--- src/rtl/disp_scan_decoder.sv ---
// disp_scan_decoder
//   Receive side of the 4-digit multiplexed 7-segment scan bus. DISP is registered
//   once. A slot is accepted when its value has been present for STABLE_CYC
//   consecutive samples, and the same run is never accepted twice. Accepted segment
//   patterns are decoded back to digit codes. A 4-digit frame is published once
//   every position has been captured.
//
//   Ports
//     CLK        in   1   system clock, posedge
//     RSTN       in   1   asynchronous reset, active-low
//     DISP       in   12  [11:8] active-low one-hot digit select (bit8 = pos0),
//                         [7] active-low dp, [6:0] active-low segments g..a
//     NUM        out  16  last complete frame, nibble k = digit at pos k
//     DPS        out  4   last complete frame decimal points, 1 = lit
//     FRAME_VLD  out  1   one-cycle pulse when NUM/DPS update
//     SEG_ERR    out  1   sticky bad pattern / bad select flag, cleared by a clean frame
//     STALE      out  1   no one-hot slot accepted for TIMEOUT cycles
//
//   Build option
//     DISP_HEX_EN  when defined, the patterns for A,b,C,d,E,F decode to 4'hA..4'hF;
//                  otherwise they are treated as undecodable.
module disp_scan_decoder #(
    parameter int unsigned STABLE_CYC = 16,
    parameter int unsigned TIMEOUT    = 1000000
) (
    input  logic        CLK,
    input  logic        RSTN,
    input  logic [11:0] DISP,
    output logic [15:0] NUM,
    output logic [3:0]  DPS,
    output logic        FRAME_VLD,
    output logic        SEG_ERR,
    output logic        STALE
);

    localparam int unsigned CNT_W  = $clog2(STABLE_CYC + 1);
    localparam int unsigned IDLE_W = $clog2(TIMEOUT + 1);
    localparam logic [11:0] DISP_IDLE = 12'hFFF;
    localparam logic [CNT_W-1:0]  ACC_CNT  = CNT_W'(STABLE_CYC - 2);
    localparam logic [IDLE_W-1:0] IDLE_MAX = IDLE_W'(TIMEOUT);

    typedef enum logic [1:0] {
        S_WAIT  = 2'd0,
        S_COUNT = 2'd1,
        S_HELD  = 2'd2
    } state_t;

    state_t            state_q, state_d;
    logic [CNT_W-1:0]  stab_cnt_q, stab_cnt_d;
    logic [IDLE_W-1:0] idle_q, idle_d;
    logic [11:0]       d_q, d_prev_q;
    logic [3:0][3:0]   dig_q, dig_d;
    logic [3:0]        dpb_q, dpb_d;
    logic [3:0]        seen_q, seen_d;
    logic              err_frame_q, err_frame_d;
    logic [15:0]       num_q, num_d;
    logic [3:0]        dps_q, dps_d;
    logic              vld_q, vld_d;
    logic              seg_err_q, seg_err_d;
    logic              stale_q, stale_d;

    logic              accept_c;
    logic              commit_c;
    logic [3:0]        sel_c;
    logic              onehot_c;
    logic              multi_c;
    logic [1:0]        pos_c;
    logic [4:0]        dec_c;

    // Segment pattern (active-high, gfedcba) to {valid, digit}.
    function automatic logic [4:0] seg_decode(input logic [6:0] seg);
        logic [4:0] res;
        res = 5'b0_0000;
        case (seg)
            7'h3F: res = {1'b1, 4'h0};
            7'h06: res = {1'b1, 4'h1};
            7'h5B: res = {1'b1, 4'h2};
            7'h4F: res = {1'b1, 4'h3};
            7'h66: res = {1'b1, 4'h4};
            7'h6D: res = {1'b1, 4'h5};
            7'h7D: res = {1'b1, 4'h6};
            7'h07: res = {1'b1, 4'h7};
            7'h7F: res = {1'b1, 4'h8};
            7'h6F: res = {1'b1, 4'h9};
`ifdef DISP_HEX_EN
            7'h77: res = {1'b1, 4'hA};
            7'h7C: res = {1'b1, 4'hB};
            7'h39: res = {1'b1, 4'hC};
            7'h5E: res = {1'b1, 4'hD};
            7'h79: res = {1'b1, 4'hE};
            7'h71: res = {1'b1, 4'hF};
`else
`endif
            default: res = 5'b0_0000;
        endcase
        return res;
    endfunction

    // State and datapath registers.
    always_ff @(posedge CLK or negedge RSTN) begin
        if (!RSTN) begin
            state_q     <= S_WAIT;
            stab_cnt_q  <= '0;
            idle_q      <= '0;
            d_q         <= DISP_IDLE;
            d_prev_q    <= DISP_IDLE;
            dig_q       <= '0;
            dpb_q       <= 4'h0;
            seen_q      <= 4'h0;
            err_frame_q <= 1'b0;
            num_q       <= 16'h0000;
            dps_q       <= 4'h0;
            vld_q       <= 1'b0;
            seg_err_q   <= 1'b0;
            stale_q     <= 1'b0;
        end else begin
            state_q     <= state_d;
            stab_cnt_q  <= stab_cnt_d;
            idle_q      <= idle_d;
            d_q         <= DISP;
            d_prev_q    <= d_q;
            dig_q       <= dig_d;
            dpb_q       <= dpb_d;
            seen_q      <= seen_d;
            err_frame_q <= err_frame_d;
            num_q       <= num_d;
            dps_q       <= dps_d;
            vld_q       <= vld_d;
            seg_err_q   <= seg_err_d;
            stale_q     <= stale_d;
        end
    end

    // Settle FSM: any change restarts the count; HELD blocks re-acceptance of the same run.
    // WAIT is the second sample of a run, so acceptance happens when the run reaches STABLE_CYC.
    always_comb begin
        state_d    = state_q;
        stab_cnt_d = stab_cnt_q;
        accept_c   = 1'b0;
        if (d_q != d_prev_q) begin
            state_d    = S_WAIT;
            stab_cnt_d = '0;
        end else begin
            case (state_q)
                S_WAIT, S_COUNT: begin
                    if (stab_cnt_q == ACC_CNT) begin
                        accept_c = 1'b1;
                        state_d  = S_HELD;
                    end else begin
                        stab_cnt_d = stab_cnt_q + CNT_W'(1);
                        state_d    = S_COUNT;
                    end
                end
                S_HELD:  state_d = S_HELD;
                default: state_d = S_WAIT;
            endcase
        end
    end

    // Slot classification of the registered bus.
    always_comb begin
        sel_c    = ~d_q[11:8];
        onehot_c = (sel_c != 4'h0) && ((sel_c & (sel_c - 4'd1)) == 4'h0);
        multi_c  = (sel_c != 4'h0) && !onehot_c;
        dec_c    = seg_decode(~d_q[6:0]);
        case (sel_c)
            4'b0010: pos_c = 2'd1;
            4'b0100: pos_c = 2'd2;
            4'b1000: pos_c = 2'd3;
            default: pos_c = 2'd0;
        endcase
    end

    // Frame assembly, commit, error and idle tracking.
    // Order matters: commit and timeout clear the mask first, so a same-cycle accept lands in the new frame.
    always_comb begin
        dig_d       = dig_q;
        dpb_d       = dpb_q;
        seen_d      = seen_q;
        err_frame_d = err_frame_q;
        num_d       = num_q;
        dps_d       = dps_q;
        seg_err_d   = seg_err_q;
        stale_d     = stale_q;
        idle_d      = idle_q;
        commit_c    = (seen_q == 4'hF);
        vld_d       = commit_c;

        if (commit_c) begin
            num_d       = dig_q;
            dps_d       = dpb_q;
            seen_d      = 4'h0;
            err_frame_d = 1'b0;
            if (!err_frame_q) begin
                seg_err_d = 1'b0;
            end
        end

        if (accept_c && onehot_c) begin
            idle_d  = '0;
            stale_d = 1'b0;
        end else if (idle_q == IDLE_MAX) begin
            stale_d = 1'b1;
            seen_d  = 4'h0;
        end else begin
            idle_d = idle_q + IDLE_W'(1);
        end

        if (accept_c && multi_c) begin
            seg_err_d   = 1'b1;
            err_frame_d = 1'b1;
        end else if (accept_c && onehot_c) begin
            if (dec_c[4]) begin
                // First digit of a frame starts a fresh error window.
                if (seen_d == 4'h0) begin
                    err_frame_d = 1'b0;
                end
                dig_d[pos_c]  = dec_c[3:0];
                dpb_d[pos_c]  = ~d_q[7];
                seen_d[pos_c] = 1'b1;
            end else begin
                seg_err_d   = 1'b1;
                err_frame_d = 1'b1;
            end
        end
    end

    assign NUM       = num_q;
    assign DPS       = dps_q;
    assign FRAME_VLD = vld_q;
    assign SEG_ERR   = seg_err_q;
    assign STALE     = stale_q;

endmodule

--- config.mk ---
export PLATFORM = asap7
export DESIGN_NAME = disp_scan_decoder
export DESIGN_NICKNAME = d
export VERILOG_FILES = /design/src/rtl/disp_scan_decoder.sv
export SDC_FILE = /design/constraint.sdc
export NUM_CORES = 1
export LEC_CHECK = 0
export ABC_CLOCK_PERIOD_IN_PS = 900
export BUFFER_PORTS_ARGS = -buffer_cell BUFx2_ASAP7_75t_R
export CORE_UTILIZATION = 31
export CORNER = TC
export CTS_BUF_LIST = BUFx8_ASAP7_75t_R
export CTS_CLUSTER_SIZE = 28
export DETAILED_ROUTE_END_ITERATION = 6
export GPL_ROUTABILITY_DRIVEN = 0
export PLACE_DENSITY = 0.46
export SLEW_MARGIN = 10
export SYNTH_ARGS = -nofsm -noshare
export SYNTH_HDL_FRONTEND = slang
export SYNTH_SLANG_ARGS = --single-unit
--- constraint.sdc ---
# times in ps, capacitances in fF
create_clock -name CLK -period 900 [get_ports CLK]
set_input_delay 90 -clock CLK [delete_from_list [all_inputs] [get_ports CLK]]
set_output_delay 90 -clock CLK [all_outputs]
set_load 1 [all_outputs]
Word-level counts from Yosys, hierarchy flattened. Cells that the tools add are included.

Flip-flop bits (word level): 99. Input bits: 14. Output and inout bits: 23. Logic and storage cells: 101.

Add/subtract/negate cells: 3. $lt $le $gt $ge: 2. Equality and inequality tests: 21. Mux-type cells: 37. Bitwise operators: 6. Reduce and logical (&&, ||, !) cells: 15.

Operators with widths (number): $pmux W5 S10 (1); $eq A7 B7 Y1 const B (7); $mux W20 (2); $mux W4 (7); $add A20 B1 Y20 const B (1); $eq A20 B20 Y1 const B (1); $bwmux W16 (1); $mux W1 (16); $mux W5 (3); $eq A7 B3 Y1 const B (2); $ne A12 B12 Y1 (1); $demux W4 S2 (1); $eq A4 B4 Y1 const B (2); $logic_not A4 Y1 (2); $eq A7 B6 Y1 const B (1); $not A7 Y7 (1); $pmux W2 S3 (1); $add A5 B1 Y5 const B (1); $eq A5 B4 Y1 const B (1); $logic_and A1 B1 Y1 (5); $and A4 B4 Y4 (1); $bwmux W4 (1); $eq A4 B2 Y1 const B (1); $eq A4 B3 Y1 const B (1); other kinds (19) (23).

Longest topological paths before layout. Gate-level depths: netlist of the first run.

Word-level depth: 12. Mapped depth: 9. Gate-level depth less buffers: 6.

Worst setup path after synthesis of the first run. OpenSTA, ideal clock, no wires.

Kind: register -> register. From: register idle_q[0]. To: register idle_q[19]. Library setup time: 18.5 ps. Arrival: 358.4 ps. Required time: 881.5 ps. Path slack: 523.0 ps. Cell stages (with the launch flop): 8. Path buffers: 1. Clock period less this slack: 377.0 ps. Path through: DFFASRHQNx1 -> OR5x1 -> OR4x1 -> BUFx3 -> OR4x1 -> OR4x1 -> XOR2x2 -> AND2x4.

Cells in the longest elaborated chain, start to end: 3. Elaborated cells between the ends (all ways): 5. Classes of those cells: 1 x add/sub; 2 x eq/ne; 2 x mux.

RTL lines: from (decl) (RTL line 50) `logic [IDLE_W-1:0] idle_q, idle_d;`; from (signal assigned) (RTL line 119) `idle_q <= idle_d;`; $add A20 B1 Y20 (RTL line 206) `idle_d = idle_q + IDLE_W'(1);`; $mux W20 (RTL line 202) `end else if (idle_q == IDLE_MAX) begin`; $mux W20 (RTL line 199) `if (accept_c && onehot_c) begin`.

Parallel ways exist; a longest one is shown, timed or not. The select of a mux whose other input is x is not followed. A chain may end at the register's enable or synchronous reset.

Worst setup path in the final report of the first run. Ends and elaborated chain as after synthesis.

==> flow_summary.ini, run 1 <==
[status]
outcome = complete, no violations

[cells_and_area]
post_route_cells_drive_above_1_share_pct = 24.9
fillerInstances = 1028
p_r_area_growth_vs_syn_pct = 17.2
final_nets = 544
diodes = 0

[setup_path]
cp-end-kind = flop
worstSetupStartpointType = flop
worst_setup_path_class = reg2reg
required_ps = 940
timing.critical_path.arrival_ps = 437
timing.critical_path.fanout_max = 8

[sta]
setup_tns_ps = 0
hold_ws_ps = 33.6
timing.max_slew.rel_slack_pct = 38.0
timing.final.max_slew_violations = 0
final_hold_viol_count = 0
pnr_worst_setup_slack_ps = 503
timing.final.crit_share_pct = 44.1
worst_pin_slew_ps = 198
finalClockSkew_ps = 4.35
period_minus_slack_ps = 397
grt_setup_unrepaired = false
timing.final.setup_violations = 0
fmax_mhz = 2520

[logic_synthesis]
yosysTopAreaCellShare_pct = 56.8
post_synth_main_area_contributors = DFFASRHQNx1_ASAP7_75t_R (57%), OA21x2_ASAP7_75t_R (5.1%), NAND2x1_ASAP7_75t_R (4.9%), AOI21x1_ASAP7_75t_R (3.9%), XNOR2x2_ASAP7_75t_R (3.6%)
synth_cell_types = 27
netlist_top_cells_count = DFFASRHQNx1_ASAP7_75t_R (99), INVx1_ASAP7_75t_R (42), NAND2x1_ASAP7_75t_R (37)
yosysWarningCount = 1
ys_async_sr_fraction_pct = 100
synth_area_leader_cell = DFFASRHQNx1_ASAP7_75t_R
syn_area_um2 = 66.0
post_synth_inst_count = 400
ys_seq_area_share_pct = 56.8
dominantRegCellSynth = DFFASRHQNx1_ASAP7_75t_R
ys_ff_latch = 99
post-synth-top-count-cell = DFFASRHQNx1_ASAP7_75t_R
avg_cell_area_syn_um2 = 0.165

[power_and_ir_drop]
max-vdd-ir-drop_mv = 0.755
cellLeakagePower_nw = 53.7
power_density_nw_per_um2 = 2360

[global_routing]
grt_start_max_net_pins = 59
groute.usage.overall_pct = 5.27
global_route_wire_length_before_repair_um = 1880
first_global_vias = 3672
globalRouteOverflowTotal = 0

[die]
core_region_area_um2 = 208
floorplan.die.height_um = 16.6
pin_count = 37
dieArea_um2 = 275
initial_utilization_pct = 31.8
width_of_the_die_um = 16.6
num_rows = 53

[clock_tree]
htree_num_levels = 3
clkTransAtPathRegs_ps = 19
cts_setup_buffers = 0
root_buffer = BUFx8_ASAP7_75t_R
clock_insertion_delay_at_the_later_pin_of_the_skew_report_ps = 57
post_cts_resized = 0
tritoncts_clock_tree = built
post_cts_hold_buffer_count = 0
cts_made_buffers = 9
clock_sink_count = 99
cts.path.max_buffers = 2

[worst_hold_path]
hp-class = in2reg

[route]
drt-initial-drc-count = 131
dr.pass1.iters = 3
postRouteWirelength_um = 1150
residual_drc = 0
ant_nets = 0
drt-vias-per-instance = 6.26
post_drt_wl_per_cell_um = 1.80
route.vias.total = 4012

[placed_design]
detailedPlacementHpwl_um = 830
port_buffer_count = 36
placement.setup.worst_slack_ps = 504

[job]
max_cap_violations = 0
[through the flow]
stage	power, mW	area (µm²)	cells	util (%)
floorplan	0.0937	70.3	498	-
global placement	0.0983	75.0	625	36.1
detailed placement	0.0983	75.0	625	36.1
CTS	0.185	77.4	641	37.2
global route	0.190	77.4	641	37.2
finish	0.183	77.4	641	37.2
[registers in the layout (all words and copies together), names as in the netlist]
register / flops
idle_q: 20
NUM: 16
dig_q: 16
d_prev_q: 12
d_q: 12
stab_cnt_q: 5
DPS: 4
dpb_q: 4
seen_q: 4
state_q: 2
FRAME_VLD: 1
SEG_ERR: 1
STALE: 1
err_frame_q: 1
[layer usage]
layer	up-vias	routed length, µm	GRT usage, %	share of wire [%]
M2	2362	523	13.0	45
M1	1509	-	-	-
M6	0	0	0	0
M4	25	49	1.45	4.3
M3	116	552	9.80	48
M5	0	26	1.73	2.3
M7	-	0	0	0
[layout make-up]
class                      count  area (µm²)  share of cell area (%)
sequential                    99        37.5                    48.5
multi-input combinational    241        25.4                    32.8
tie                           99        4.33                    5.60
tap                          106        3.09                    4.00
timing repair buffer          38        2.81                    3.64
inverter                      42        1.84                    2.37
clock buffer                   9        1.57                    2.04
clock inverter                 7       0.831                    1.07
[cell families after synthesis]
kind of cell	share of synthesized area, %
flops	56.8
simple gates	19.5
other cells	0.0663
xor+xnor	5.34
compound gates	13.4
buf+inv	4.68
fa+ha+maj	0.199
[path summary, 6_finish.rpt]
| check | startpoint | end | slack, ps | cells after the start |
|---|---|---|---|---|
| setup / recovery | idle_q[0] | idle_q[19] | 503 | 6 |
| hold / removal | DISP[8] | d_q[8] | 34 | 1 |
| setup reg to reg | idle_q[0] | idle_q[19] | 503 | 6 |
| hold reg to reg | seen_q[0] | seen_q[0] | 59 | 1 |
| max in group asynchronous | RSTN | idle_q[10] | 694 | 2 |
| min in group asynchronous | RSTN | DPS[3] | 46 | 1 |
[layout by cell type, fill, tap and decap left out, types with 2 or more instances in the layout]
cell and count:
OR2x2_ASAP7_75t_R 10, INVx5_ASAP7_75t_R 2, DFFASRHQNx1_ASAP7_75t_R 99, OR5x1_ASAP7_75t_R 8, NAND2x1_ASAP7_75t_R 37, BUFx8_ASAP7_75t_R 9, OR4x1_ASAP7_75t_R 7, AND2x2_ASAP7_75t_R 9
OA21x2_ASAP7_75t_R 33, OAI21x1_ASAP7_75t_R 15, TIEHIx1_ASAP7_75t_R 99, XOR2x2_ASAP7_75t_R 7, BUFx2_ASAP7_75t_R 35, AO21x1_ASAP7_75t_R 7, XNOR2x2_ASAP7_75t_R 15, AND3x1_ASAP7_75t_R 26
OR3x1_ASAP7_75t_R 15, NOR2x1_ASAP7_75t_R 4, BUFx3_ASAP7_75t_R 3, OA211x2_ASAP7_75t_R 2, AND4x1_ASAP7_75t_R 15, INVx1_ASAP7_75t_R 42, AND5x1_ASAP7_75t_R 2, INVx3_ASAP7_75t_R 3
AOI21x1_ASAP7_75t_R 22, NAND3x1_ASAP7_75t_R 3
[critical path, stage by stage, from the launching register on]
cell and delay [ps]:
DFFASRHQNx1_ASAP7_75t_R 83, OR5x1_ASAP7_75t_R 71, OR4x1_ASAP7_75t_R 67, OR4x1_ASAP7_75t_R 58, OR4x1_ASAP7_75t_R 47, XOR2x2_ASAP7_75t_R 37
AND2x4_ASAP7_75t_R 18
[where the power goes]
group | switching [mW] | leakage, nW | internal (mW)
Combinational | 0.00891 | 35.8 | 0.00460
Sequential | 0.00207 | 15.0 | 0.0803
Clock | 0.0487 | 2.88 | 0.0382
Total | 0.0596 | 53.7 | 0.123
No activity file was read; power rests on OpenSTA's default activity.
==> inputs of run 2 (changes only) <==
ABC_AREA = 1   (was not set)
ABC_CLOCK_PERIOD_IN_PS = 380   (was 900)
clock period = 380 ps   (was 900 ps; I/O delays follow)
==> flow_summary.ini, run 2 <==
[sta]
grt_setup_unrepaired = false
final_hold_viol_count = 0
timing.final.crit_share_pct = 95.7
hold_ws_ps = 5.73
timing.final.setup_violations = 0
timing.final.max_slew_violations = 0
finalClockSkew_ps = 4.50
worst_pin_slew_ps = 167
fmax_mhz = 2750
setup_tns_ps = 0
timing.max_slew.rel_slack_pct = 47.9
period_minus_slack_ps = 363

[route]
route.vias.total = 4405
ant_nets = 0
drt-vias-per-instance = 5.60
dr.pass1.iters = 4
post_drt_wl_per_cell_um = 1.54
postRouteWirelength_um = 1210
residual_drc = 0
drt-initial-drc-count = 92

[power_and_ir_drop]
p_seq_share_pct = 44.0
cellInternalPower_mw = 0.301
power.switching_mw = 0.140
max-vdd-ir-drop_mv = 2.21
switching_share_pct = 31.8
power_density_nw_per_um2 = 4950
combinationalPowerShare_pct = 10.3
p_clk_share_pct = 45.7
cellLeakagePower_nw = 61.6

[cells_and_area]
finish.cell_count_without_fillers = 786
seq_area_um2 = 37.5
largest_register_ff_count = 20
footprint_of_the_multi_input_gates_um2 = 31.7
post_route_cells_drive_above_1_share_pct = 24.3
final_core_util_pct = 37.2
most_used_cells_in_the_layout_excluding_fill_and_tap_cells = DFFASRHQNx1_ASAP7_75t_R (99), TIEHIx1_ASAP7_75t_R (99), INVx1_ASAP7_75t_R (90)
registers.top_by_ff_count = idle_q
diodes = 0
final_nets = 681
total_non_filler_cell_area_in_the_finished_layout_um2 = 89.1
p_r_area_growth_vs_syn_pct = 18.1
fillerInstances = 1179

[logic_synthesis]
syn_area_um2 = 75.5
avg_cell_area_syn_um2 = 0.151
synth_cell_types = 33
ys_seq_area_share_pct = 49.7
post_synth_inst_count = 500
ys_ff_latch = 99
yosysTopAreaCellShare_pct = 49.7
ys_async_sr_fraction_pct = 100
post_synth_main_area_contributors = DFFASRHQNx1_ASAP7_75t_R (50%), NOR2x1_ASAP7_75t_R (6.3%), INVx1_ASAP7_75t_R (5.1%), NAND3x1_ASAP7_75t_R (5.1%), NAND2x2_ASAP7_75t_R (4.8%)
dominantRegCellSynth = DFFASRHQNx1_ASAP7_75t_R
netlist_top_cells_count = DFFASRHQNx1_ASAP7_75t_R (99), INVx1_ASAP7_75t_R (88), NOR2x1_ASAP7_75t_R (54)
synth_area_leader_cell = DFFASRHQNx1_ASAP7_75t_R
yosysWarningCount = 1
post-synth-top-count-cell = DFFASRHQNx1_ASAP7_75t_R

[setup_path]
r2r_setup_slack_ps = 17
worstSetupStartpointType = flop
timing.critical_path.fanout_max = 20
worst_setup_path_class = reg2reg
timing.critical_path.arrival_ps = 401
cp-end-kind = flop
required_ps = 417

[global_routing]
grt_start_max_net_pins = 67
first_global_vias = 4282
global_route_wire_length_before_repair_um = 2050
globalRouteOverflowTotal = 0
groute.usage.overall_pct = 5.12

[clock_tree]
post_cts_resized = 0
clkTransAtPathRegs_ps = 20
clock_insertion_delay_at_the_later_pin_of_the_skew_report_ps = 56
clock_sink_count = 99
cts.path.max_buffers = 2
cts_setup_buffers = 0
htree_num_levels = 3
tritoncts_clock_tree = built
cts_made_buffers = 9
root_buffer = BUFx8_ASAP7_75t_R

[die]
num_rows = 57
width_of_the_die_um = 17.6
core_region_area_um2 = 239
pin_count = 37
floorplan.die.height_um = 17.6
dieArea_um2 = 310
initial_utilization_pct = 31.5

[worst_hold_path]
hp-class = in2async

[placed_design]
dpl_cell_area_um2 = 85.1
detailedPlacementHpwl_um = 903
port_buffer_count = 36
numPlacedInstances = 745

[job]
max_cap_violations = 0

[status]
outcome = complete, no violations
## run 2: changes by cell type after synthesis, sizes merged, moves of 17 or more
cell   change
NOR2      +52
AOI21     -17
INV       +53
OA21      -24
NAND2     +22
NAND3     +22
AO21      +19
## run 2: routing by layer
metal  track usage, %  up-vias  wire [µm]
M7                  0        -          0
M6                  0        0          0
M5               1.42        0         27
M4               1.51       25         63
M3               9.78      107        581
M2               12.5     2496        534
M1                  -     1777          -
## run 2: worst paths after layout
| path | startpoint | end | depth (start not counted) |
|---|---|---|---|
| setup reg to reg | d_q[2] | dig_q[14] | 9 |
| hold / removal | RSTN | NUM[2] | 2 |
| setup / recovery | d_q[2] | dig_q[14] | 9 |
| max in group asynchronous | RSTN | idle_q[11] | 3 |
| min in group CLK | DISP[6] | d_q[6] | 3 |
| hold reg to reg | STALE | STALE | 1 |
## run 2: power by group through the flow
stage / clock network [mW] / registers [mW] / logic (mW)
floorplan: 0 / 0.199 / 0.0301
finish: 0.202 / 0.194 / 0.0454
global route: 0.215 / 0.194 / 0.0486
global placement: 0 / 0.199 / 0.0413
CTS: 0.207 / 0.194 / 0.0457
detailed placement: 0 / 0.200 / 0.0414
## run 2: timing repair
action	CTS	global route
hold buffers	25	0
endpoints found under the setup margin	0	0
endpoints found under the hold margin	14	0
## run 2: cells by family (layout without fill, tap and decap cells)
kind of cell,after synthesis,after routing,synth area share (%)
buffers and inverters,111,185,8.19
xor gates and xnor gates,13,13,2.80
AOI/OAI and AO/OA,73,73,10.1
DFF,99,99,49.7
and+or+nand+nor,203,203,29.1
other,1,99,0.0580
## run 2: through the flow
stage | setup WS, ps | power (mW)
global placement | 23.6 | 0.241
floorplan | 61.6 | 0.229
CTS | 15.5 | 0.447
detailed placement | 16.1 | 0.241
finish | 16.5 | 0.441
global route | 0.592 | 0.458
## run 2: area by class of cell
cell class,instances,area share (%)
clock buffer,10,1.96
clock inverter,6,0.442
inverter,95,4.78
multi-input combinational,289,35.6
sequential,99,42.1
tap,114,3.73
tie,99,4.86
timing repair buffer,74,6.54
## run 2: critical path, stage by stage, from the launching register on
cell and delay (ps):
DFFASRHQNx1_ASAP7_75t_R 87, NAND2x1_ASAP7_75t_R 34, NOR3x1_ASAP7_75t_R 32, INVx1_ASAP7_75t_R 24, AOI21x1_ASAP7_75t_R 15, NOR2x1_ASAP7_75t_R 18
NAND3x1_ASAP7_75t_R 20, NAND2x2_ASAP7_75t_R 60, OAI21x1_ASAP7_75t_R 28, NAND2x2_ASAP7_75t_R 17
==> inputs of run 3 (changes only) <==
PLACE_DENSITY = not set   (was 0.46)
==> flow_summary.ini, run 3 (synthesized netlist as in run 2, its figures left out) <==
[clock_tree]
clkTransAtPathRegs_ps = 20
clock_sink_count = 99
cts_made_buffers = 9
post_cts_hold_buffer_count = 24
clock_insertion_delay_at_the_later_pin_of_the_skew_report_ps = 57
post_cts_resized = 0
root_buffer = BUFx8_ASAP7_75t_R
tritoncts_clock_tree = built
htree_num_levels = 3
cts_setup_buffers = 0
cts.path.max_buffers = 2

[sta]
pnr_worst_setup_slack_ps = 22.3
timing.final.setup_violations = 0
fmax_mhz = 2800
setup_tns_ps = 0
timing.max_slew.rel_slack_pct = 36.7
period_minus_slack_ps = 358
finalClockSkew_ps = 3.89
timing.final.max_slew_violations = 0
worst_pin_slew_ps = 202
final_hold_viol_count = 0
grt_setup_unrepaired = false
timing.final.crit_share_pct = 94.1

[cells_and_area]
fillerInstances = 1202
footprint_of_the_multi_input_gates_um2 = 31.7
most_used_cells_in_the_layout_excluding_fill_and_tap_cells = DFFASRHQNx1_ASAP7_75t_R (99), TIEHIx1_ASAP7_75t_R (99), INVx1_ASAP7_75t_R (88)
post_route_cells_drive_above_1_share_pct = 24.6
finish.cell_count_without_fillers = 786
seq_area_um2 = 37.5
total_non_filler_cell_area_in_the_finished_layout_um2 = 89.2
diodes = 0
largest_register_ff_count = 20
final_nets = 681
registers.top_by_ff_count = idle_q
p_r_area_growth_vs_syn_pct = 18.3

[setup_path]
required_ps = 418
critPathBufInv = 1
max_stage_delay_ps = 87
worst_setup_path_class = reg2reg
cp-end-kind = flop
timing.critical_path.arrival_ps = 395
cpMaxStageDelayCell = DFFASRHQNx1_ASAP7_75t_R
cp_cell_sequence = NAND2x1 -> NOR3x1 -> INVx1 -> AOI21x1 -> NOR2x1 -> NAND3x1 -> NAND2x2 -> OAI21x1 -> NAND2x2
timing.critical_path.fanout_max = 20
critical-path-top-cell-by-count = NAND2x2_ASAP7_75t_R
worstSetupStartpointType = flop
critical_path.top_delay_family = simple AND/OR/NAND/NOR gates

[route]
wl_m2_um = 487
route.vias.total = 4399
post_drt_wl_per_cell_um = 1.45
m3_wirelength_um = 563
residual_drc = 0
ant_nets = 0
drt-initial-drc-count = 130
dr.pass1.iters = 3
drt-vias-per-instance = 5.60
postRouteWirelength_um = 1140
m4_length_um = 57

[global_routing]
global_route_wire_length_before_repair_um = 1960
globalRouteOverflowTotal = 0
grt_start_max_net_pins = 49
groute.usage.overall_pct = 4.87
first_global_vias = 4223

[placed_design]
placement.setup.worst_slack_ps = 21.8
numPlacedInstances = 746
dpl_cell_area_um2 = 85.1
port_buffer_count = 36
detailedPlacementHpwl_um = 865

[die]
core_region_area_um2 = 239
dieArea_um2 = 310
width_of_the_die_um = 17.6
pin_count = 37
initial_utilization_pct = 31.5
floorplan.die.height_um = 17.6
num_rows = 57

[power_and_ir_drop]
power_density_nw_per_um2 = 4970
max-vdd-ir-drop_mv = 1.63
totalPowerFinal_mw = 0.444
cellLeakagePower_nw = 61.2

[worst_hold_path]
hp-class = in2async

[status]
outcome = complete, no violations

[job]
max_cap_violations = 0
run 3: cell types whose count changed in the layout (fill, tap and decap cells not counted):
cell / delta
BUFx3_ASAP7_75t_R: +3
INVx4_ASAP7_75t_R: +3
INVx1_ASAP7_75t_R: -2
BUFx10_ASAP7_75t_R: -1
BUFx2_ASAP7_75t_R: -1
BUFx6f_ASAP7_75t_R: -1
BUFx8_ASAP7_75t_R: -1
CKINVDCx6p67_ASAP7_75t_R: +1
INVx3_ASAP7_75t_R: -1
run 3: where the power goes:
group	switching (mW)	internal, mW	total [mW]
combinational	0.0297	0.0155	0.0453
sequential	0.00372	0.190	0.194
clock	0.114	0.0904	0.205
total	0.148	0.296	0.444
run 3: stage by stage:
stage	hold WS [ps]	util, %
3_5_place_dp	43.5	35.5
2_1_floorplan	11.3	-
6_report	3.05	37.3
3_3_place_gp	44.0	35.5
4_1_cts	6.74	37.3
5_1_grt	8.02	37.3
run 3: area by class of cell:
cell class	count	area share (%)
Timing Repair Buffer	74	6.36
Tie cell	99	4.85
Multi-Input combinational cell	289	35.5
Sequential cell	99	42.1
Clock inverter	7	0.948
Inverter	95	4.77
Clock buffer	9	1.76
Tap cell	114	3.73
run 3: path summary, 6_finish.rpt:
| kind | start | to | slack (ps) | cells past startpoint |
|---|---|---|---|---|
| min in group CLK | DISP[7] | d_q[7] | 14 | 3 |
| worst max register to register | d_q[2] | dpb_q[3] | 22 | 9 |
| worst min register to register | STALE | STALE | 63 | 1 |
| worst max-delay path | d_q[2] | dpb_q[3] | 22 | 9 |
| max in group asynchronous | RSTN | dig_q[6] | 263 | 2 |
| worst min-delay path | RSTN | NUM[15] | 3 | 1 |
run 3: routing by layer:
| metal | track usage (%) | vias to the layer above | share of wire [%] |
|---|---|---|---|
| M7 | 0 | - | 0 |
| M6 | 0 | 0 | 0 |
| M5 | 1.75 | 0 | 2.7 |
| M4 | 1.19 | 24 | 5.0 |
| M3 | 9.41 | 116 | 49 |
| M2 | 11.6 | 2483 | 43 |
| M1 | - | 1776 | - |
